$ cat config.mk
export PLATFORM = ihp-sg13g2
export DESIGN_NAME = tqvp_rejunity_vga_flip_ctrl
export DESIGN_NICKNAME = d
export VERILOG_FILES = /design/src/rtl/tqvp_rejunity_vga_flip_ctrl.sv
export SDC_FILE = /design/constraint.sdc
export NUM_CORES = 1
export LEC_CHECK = 0
export BUFFER_PORTS_ARGS = -buffer_cell sg13g2_buf_4
export CAP_MARGIN = 20
export CORE_MARGIN = 20
export CORE_UTILIZATION = 48
export CTS_CLUSTER_SIZE = 6
export DETAILED_ROUTE_END_ITERATION = 12
export MAX_ROUTING_LAYER = Metal4
export PLACE_DENSITY = 0.78
export SETUP_SLACK_MARGIN = 0.15
export SLEW_MARGIN = 5
export SYNTH_ARGS = -nofsm -noshare
export SYNTH_HDL_FRONTEND = slang
export SYNTH_SLANG_ARGS = --single-unit
export TNS_END_PERCENT = 10
$ cat constraint.sdc
create_clock -name clk -period 1.37 [get_ports clk]
set_clock_uncertainty 0.05 [all_clocks]
set_input_delay 0.0685 -clock clk [delete_from_list [all_inputs] [get_ports clk]]
set_output_delay 0.0685 -clock clk [all_outputs]
set_load 0.01 [all_outputs]
$ cat src/rtl/tqvp_rejunity_vga_flip_ctrl.sv
// Page-flip and raster-event scheduler for the double-banked 1-bpp VGA framebuffer.
// Bank swaps are committed only at frame start; also provides a raster-line IRQ and frame counter.
module tqvp_rejunity_vga_flip_ctrl #(
   parameter int Y_BITS         = 10,
   parameter int FRAME_CNT_BITS = 16
) (
   input  logic                clk,
   input  logic                rst_n,
   input  logic [5:0]          address,
   input  logic [31:0]         data_in,
   input  logic [1:0]          data_write_n,
   input  logic [1:0]          data_read_n,
   output logic [31:0]         data_out,
   output logic                data_ready,
   input  logic                frame_start,
   input  logic                line_start,
   input  logic [Y_BITS-1:0]   y,
   output logic                display_bank,
   output logic                write_bank,
   output logic                flip_pending,
   output logic                interrupt
);

   typedef enum logic [1:0] {IDLE, ARMED, COMMIT} state_t;

   localparam logic [FRAME_CNT_BITS-1:0] FC_ONE = 1;

   state_t                    state_q;
   logic                      disp_bank_q;
   logic                      flip_flag_q;
   logic                      raster_flag_q;
   logic                      flip_en_q;
   logic                      raster_en_q;
   logic [9:0]                raster_line_q;
   logic [7:0]                auto_period_q;
   logic [7:0]                auto_cnt_q;
   logic [FRAME_CNT_BITS-1:0] frame_cnt_q;
   logic                      irq_q;

   logic        wr_d, byte_wr_d;
   logic        ctrl_wr_d, raster_wr_d, period_wr_d, status_wr_d;
   logic        auto_req_d, req_d, commit_d, raster_hit_d;
   logic [31:0] rdata_d;
   logic        unused_data;

   assign wr_d        = (data_write_n != 2'b11);
   assign byte_wr_d   = (data_write_n == 2'b00);
   assign ctrl_wr_d   = wr_d && (address == 6'h38);
   assign raster_wr_d = wr_d && (address == 6'h39);
   assign period_wr_d = wr_d && (address == 6'h3A);
   assign status_wr_d = wr_d && (address == 6'h3B);

   // A period write restarts the auto sequence, so it suppresses a coincident auto request.
   assign auto_req_d   = frame_start && !period_wr_d && (auto_period_q != 8'd0) &&
                         ((auto_cnt_q + 8'd1) == auto_period_q);
   assign req_d        = (ctrl_wr_d && data_in[0]) || auto_req_d;
   assign commit_d     = (state_q == ARMED) && frame_start;
   assign raster_hit_d = line_start && (32'(y) == 32'(raster_line_q));

   always_ff @(posedge clk) begin
      if (!rst_n) begin
         state_q       <= IDLE;
         disp_bank_q   <= 1'b0;
         flip_flag_q   <= 1'b0;
         raster_flag_q <= 1'b0;
         flip_en_q     <= 1'b0;
         raster_en_q   <= 1'b0;
         raster_line_q <= 10'd0;
         auto_period_q <= 8'd0;
         auto_cnt_q    <= 8'd0;
         frame_cnt_q   <= '0;
         irq_q         <= 1'b0;
      end else begin
         if (ctrl_wr_d) begin
            flip_en_q   <= data_in[1];
            raster_en_q <= data_in[2];
         end

         if (raster_wr_d)
            raster_line_q <= byte_wr_d ? {2'b00, data_in[7:0]} : data_in[9:0];

         if (period_wr_d) begin
            auto_period_q <= data_in[7:0];
            auto_cnt_q    <= 8'd0;
         end else if (frame_start && (auto_period_q != 8'd0)) begin
            auto_cnt_q <= auto_req_d ? 8'd0 : auto_cnt_q + 8'd1;
         end

         if (frame_start)
            frame_cnt_q <= frame_cnt_q + FC_ONE;

         // Requests outside IDLE are dropped; there is no queue.
         case (state_q)
            IDLE:    if (req_d) state_q <= ARMED;
            ARMED:   if (frame_start) begin
                        state_q     <= COMMIT;
                        disp_bank_q <= ~disp_bank_q;
                     end
            COMMIT:  state_q <= IDLE;
            default: state_q <= IDLE;
         endcase

         if (commit_d)
            flip_flag_q <= 1'b1;
         else if (status_wr_d && data_in[3])
            flip_flag_q <= 1'b0;

         if (raster_hit_d)
            raster_flag_q <= 1'b1;
         else if (status_wr_d && data_in[2])
            raster_flag_q <= 1'b0;

         irq_q <= (flip_flag_q & flip_en_q) | (raster_flag_q & raster_en_q);
      end
   end

   always_comb begin
      rdata_d = 32'd0;
      case (address)
         6'h3B:   rdata_d = {28'd0, flip_flag_q, raster_flag_q, disp_bank_q, (state_q != IDLE)};
         6'h3C:   rdata_d = 32'(frame_cnt_q);
         default: rdata_d = 32'd0;
      endcase
   end

   assign data_out     = (data_read_n != 2'b11) ? rdata_d : 32'd0;
   assign data_ready   = 1'b1;
   assign display_bank = disp_bank_q;
   assign write_bank   = ~disp_bank_q;
   assign flip_pending = (state_q != IDLE);
   assign interrupt    = irq_q;
   assign unused_data  = ^data_in[31:10];

endmodule
==> impl_metrics.toml, run 1 <==
[status]
status = "finished clean"

[power]
powerDensity_nw_per_um2 = 396
p_leak_nw = 239
max-vdd-ir-drop_mv = 3.23

[cells_and_area]
area_growth_pct = 33.4
nNetsFinal = 541
final_layout_size_suffix_gt1_frac = 0.184
multi_input_area_um2 = 2530
fillers = 510
most-common-layout-cells = "buf_4, tiehi, dfrbpq_1"
diodes = 0
final_cells = 490
postLayoutCoreUtil = 0.682
final_common_cell = "buf_4"
regArea_um2 = 2460

[clock_network]
h-tree-depth = 3
cts_tree = "built"
cts_root_buf = "buf_4"
clock_sinks = 50
max-clock-path-buffers = 2
cts_buffers = 9
clk_pin_slew_ns = 0.05
clk_latency_ns = 0.23

[drt]
wire_per_inst_um = 21.6
ant_nets = 0
wl_um = 10600
via_per_inst = 5.25
drt_pass1_iterations = 4
dr.first_iter.drc_count = 150
via_count = 2572
drc = 0

[logic_synthesis]
synthCells = 336
synth.distinct_cells = 32
ys_ff_latch = 50
avgSynthCellArea_um2 = 15.6
synth_area_leaders = "dfrbpq_1, xnor2_1, nor2_1"
synth_warnings = 1
synth_area_um2 = 5230
synthDominantCellAreaShare = 0.468
yosys_most_used_dff = "dfrbpq_1"
yosys.area.top_type = "dfrbpq_1"
ys_seq_area_frac = 0.468

[sta]
slew_viol_final = 0
worst_slew_pin_slew_ns = 0.350
final.period_utilization = 0.955
finalSetupViolCount = 0
fmax_mhz = 765
drv_fanout = 0
hold_slack_ns = 0.0313
slew_headroom = 0.860
hold_violations = 0
min_period_ns = 1.31
setup_tns_ns = 0
grt_setup_unrepaired = "true"

[critical_path]
cp_slowest_cell = "dfrbpq_2"
cp_max_fo = 6
critPathMaxStageDelay_ns = 0.23
cp-start-kind = "flop"
crit_buf_inv = 1
critPathRequiredTime_ns = 1.41
path_class = "flop to flop"
crit_family = "simple AND/OR/NAND/NOR gates"
worstSetupEndpointType = "flop"
cp.arrival_ns = 1.35
path_cells = "buf_1 > and4_1 > nor2_1 > a21oi_1 > a22oi_1 > or3_1 > a221oi_1"

[floorplan]
die_x_um = 144
core-area_um2 = 10200
nWellTaps = 0
placementRows = 26
boundaryPins = 93
die_height_um = 144
start_util = 0.511
die_area_um2 = 20900

[grt]
grt_pass1_vias = 2544
antenna_found_initial = 0
grt_overflow = 0
grt_max_degree = 9
grt_pass1_wl_um = 16300
track_usage = 0.0958

[flow_run]
maxCapViolCount = 0

[placed_design]
gp_congestion = 0.669
dpl.hpwl_um = 8070
post-place-cells = 451
io_buffers = 53

[hold_path]
min_path_type = "input port to flop"
-- worst reg2reg max path, stage by stage, from the launching register on --
cell and delay (ns):
dfrbpq_2 0.23, buf_1 0.11, and4_1 0.22, nor2_1 0.06, a21oi_1 0.07, a22oi_1 0.12
or3_1 0.17, a221oi_1 0.13
-- where the power goes --
group	internal (W)	switching (W)	total, W
Clock	0.000264	0.000328	0.000592
Combinational	0.0000926	0.0000896	0.000182
Sequential	0.00198	0.00000643	0.00199
-- final cells by class --
cell class	instances	share of cell area
clock inverter	6	0.00468
multi-input combinational	246	0.363
inverter	11	0.00858
timing repair buffer	100	0.181
tie	67	0.0697
sequential	50	0.353
clock buffer	10	0.0198
-- synthesized netlist by cell type, types with 2 or more instances --
library cell / instances
and2_1: 16
dfrbpq_1: 50
xor2_1: 18
nor2_1: 36
nand2b_1: 23
mux2_1: 3
nand3_1: 8
nor4_1: 5
a22oi_1: 7
nor3_1: 4
nand2_1: 33
nand3b_1: 2
a221oi_1: 3
inv_1: 11
nand4_1: 11
a21oi_1: 26
o21ai_1: 7
or2_1: 2
or4_1: 2
xnor2_1: 23
buf_1: 25
or3_1: 2
nor2b_1: 7
and4_1: 4
-- through the flow --
step | total power (W) | cell area, um2 | setup slack, ns
final | 0.00276 | 6980 | 0.0622
after CTS | 0.00277 | 6890 | 0.0753
after global placement | 0.00216 | 6460 | 0.0711
after global routing | 0.00286 | 6980 | 0.000323
after floorplan | 0.00209 | 5710 | 0.144
after detailed placement | 0.00216 | 6460 | 0.0165
-- layer usage --
| layer | track usage | routed length [um] | vias to the layer above |
|---|---|---|---|
| Metal2 | 0.183 | 5640 | 1103 |
| Metal3 | 0.100 | 4400 | 81 |
| Metal5 | - | 0 | - |
| Metal4 | 0.00241 | 558 | 0 |
| Metal1 | - | - | 1388 |
-- cell families (layout without fill, tap and decap cells) --
| group | count (synthesis) | count (layout) | synth area share |
|---|---|---|---|
| compound gates | 44 | 44 | 0.0828 |
| simple gates | 158 | 158 | 0.270 |
| mux | 3 | 3 | 0.0104 |
| buf+inv | 38 | 127 | 0.0524 |
| other cells | 2 | 67 | 0.00277 |
| xor+xnor | 41 | 41 | 0.114 |
| flops | 50 | 50 | 0.468 |
-- what timing repair did --
item | CTS | global route
endpoints found under the setup margin | 13 | 24
hold buffers | 10 | 0
pin swaps | 10 | 11
hold endpoints to repair | 22 | 0
setup buffers | 9 | 4
gates resized for setup | 9 | 11
gates cloned | 0 | 0
-- sequential cells by signal, summed over array words and instances, names as in the netlist --
register / flops
interrupt: 1
auto_cnt_q: 8
state_q: 2
frame_cnt_q: 16
flip_flag_q: 1
display_bank: 1
raster_en_q: 1
raster_line_q: 10
auto_period_q: 8
raster_flag_q: 1
flip_en_q: 1
-- worst paths after layout --
check,endpoint,depth (start not counted),slack [ns],startpoint
hold reg to reg,raster_en_q,2,0.26,raster_en_q
setup reg to reg,state_q[0],7,0.06,auto_cnt_q[1]
setup / recovery,state_q[0],7,0.06,auto_cnt_q[1]
hold / removal,raster_line_q[8],4,0.03,data_in[8]
Power figures use the tool's default switching activity.
==> inputs of run 2 (changes only) <==
- CORE_UTILIZATION: 48 -> 50
- REMOVE_ABC_BUFFERS: not set -> 1
- clock period: 1.37 -> 1.5 ns (I/O delays scaled with it)
==> impl_metrics.toml, run 2 (synthesized netlist as in run 1, its figures left out) <==
[floorplan]
die_height_um = 142
die_x_um = 142
placementRows = 26
boundaryPins = 93
start_util = 0.523
die_area_um2 = 20200
nWellTaps = 0
core-area_um2 = 10000

[sta]
grt_setup_unrepaired = "true"
drv_fanout = 0
worst_slew_pin_slew_ns = 0.380
fmax_mhz = 742
final.period_utilization = 0.899
hold_slack_ns = 0.0419
finalSetupViolCount = 0
hold_violations = 0
min_period_ns = 1.35
slew_viol_final = 0
slew_headroom = 0.848
setup_tns_ns = 0

[clock_network]
h-tree-depth = 3
cts_buffers = 9
max-clock-path-buffers = 2
clock_sinks = 50
cts_tree = "built"
cts_root_buf = "buf_4"
clk_latency_ns = 0.22
clk_pin_slew_ns = 0.05

[cells_and_area]
most-common-layout-cells = "buf_4, tiehi, dfrbpq_1"
reg.largest.list = "frame_cnt_q: 16 flops, raster_line_q: 10 flops"
final_common_cell = "buf_4"
stdcell_area_um2 = 6800
diodes = 0
regMostFlops = "frame_cnt_q"
final_cells = 479
nNetsFinal = 531
final_layout_size_suffix_gt1_frac = 0.152
largest_reg_flops = 16
area_growth_pct = 30.0

[power]
p_leak_nw = 235
powerDensity_nw_per_um2 = 367
max-vdd-ir-drop_mv = 3.71
total_power_w = 0.00250

[hold_path]
min_path_type = "input port to flop"
hp-start = "data_in[9]"

[critical_path]
critPathMaxStageDelay_ns = 0.27
cp_slowest_cell = "dfrbpq_1"
cp_max_fo = 8
crit_family = "simple AND/OR/NAND/NOR gates"
cp.arrival_ns = 1.38
worstSetupEndpointType = "flop"
path_cells = "nand4_1 > nor2_1 > xnor2_1 > or4_1 > or3_1 > a221oi_1"
startpoint = "auto_cnt_q[4]"
critPathRequiredTime_ns = 1.54
path_class = "flop to flop"
crit_buf_inv = 0
cp-start-kind = "flop"
r2r_start = "auto_cnt_q[4]"

[placed_design]
dpl.hpwl_um = 7810
post-place-cells = 446
gp_congestion = 0.695
io_buffers = 53
place_area_um2 = 6400

[grt]
antenna_found_initial = 0
grt_pass1_vias = 2538
grt_max_degree = 9
track_usage = 0.0943
grt_pass1_wl_um = 15600
grt_overflow = 0

[drt]
drc = 0
via_per_inst = 5.14
wire_per_inst_um = 20.6
drt_pass1_iterations = 4
ant_nets = 0
dr.first_iter.drc_count = 117
wl_um = 9860
via_count = 2461

[status]
status = "finished clean"

[flow_run]
maxCapViolCount = 0
==> run 2: power breakdown <==
part	internal (W)	switching [W]	total [W]
registers	0.00181	0.00000543	0.00181
logic	0.0000767	0.0000773	0.000154
clock network	0.000234	0.000295	0.000529
==> run 2: per-stage QoR <==
stage	utilization	worst slack (ns)
floorplan	-	0.184
global placement	0.640	0.106
detailed placement	0.640	0.0944
CTS	0.674	0.108
global route	0.680	0.0442
finish	0.680	0.152
==> run 2: what timing repair did <==
action	CTS	global route
hold buffers	10	0
pin swaps	1	2
endpoints found under the hold margin	22	0
endpoints found under the setup margin	3	14
gates resized for setup	1	5
setup buffers	2	6
==> run 2: tightest hold or removal path: stages <==
cell and delay (ns):
buf_4 0.06, o21ai_1 0.04, mux2_1 0.09, nor2_1 0.03
==> run 2: path summary, 6_finish.rpt <==
kind	endpoint	slack [ns]	cells after the start
worst max-delay path	state_q[0]	0.15	6
worst min-delay path	raster_line_q[9]	0.04	4
worst max register to register	state_q[0]	0.15	6
worst min register to register	flip_en_q	0.27	2
==> run 2: metal layers <==
layer	vias up	track usage	wire length, um
Metal2	1050	0.175	5460
Metal3	42	0.104	4190
Metal1	1369	-	-
Metal5	-	-	0
Metal4	0	0.000702	204
==> run 2: final cells by class <==
type                            instances  area (um2)
Sequential cell                        50        2460
Clock buffer                            9         131
Inverter                               11        59.9
Clock inverter                          6        32.7
Timing Repair Buffer                   90        1140
Tie cell                               67         486
Fill cell                             505        3200
Multi-Input combinational cell        246        2490
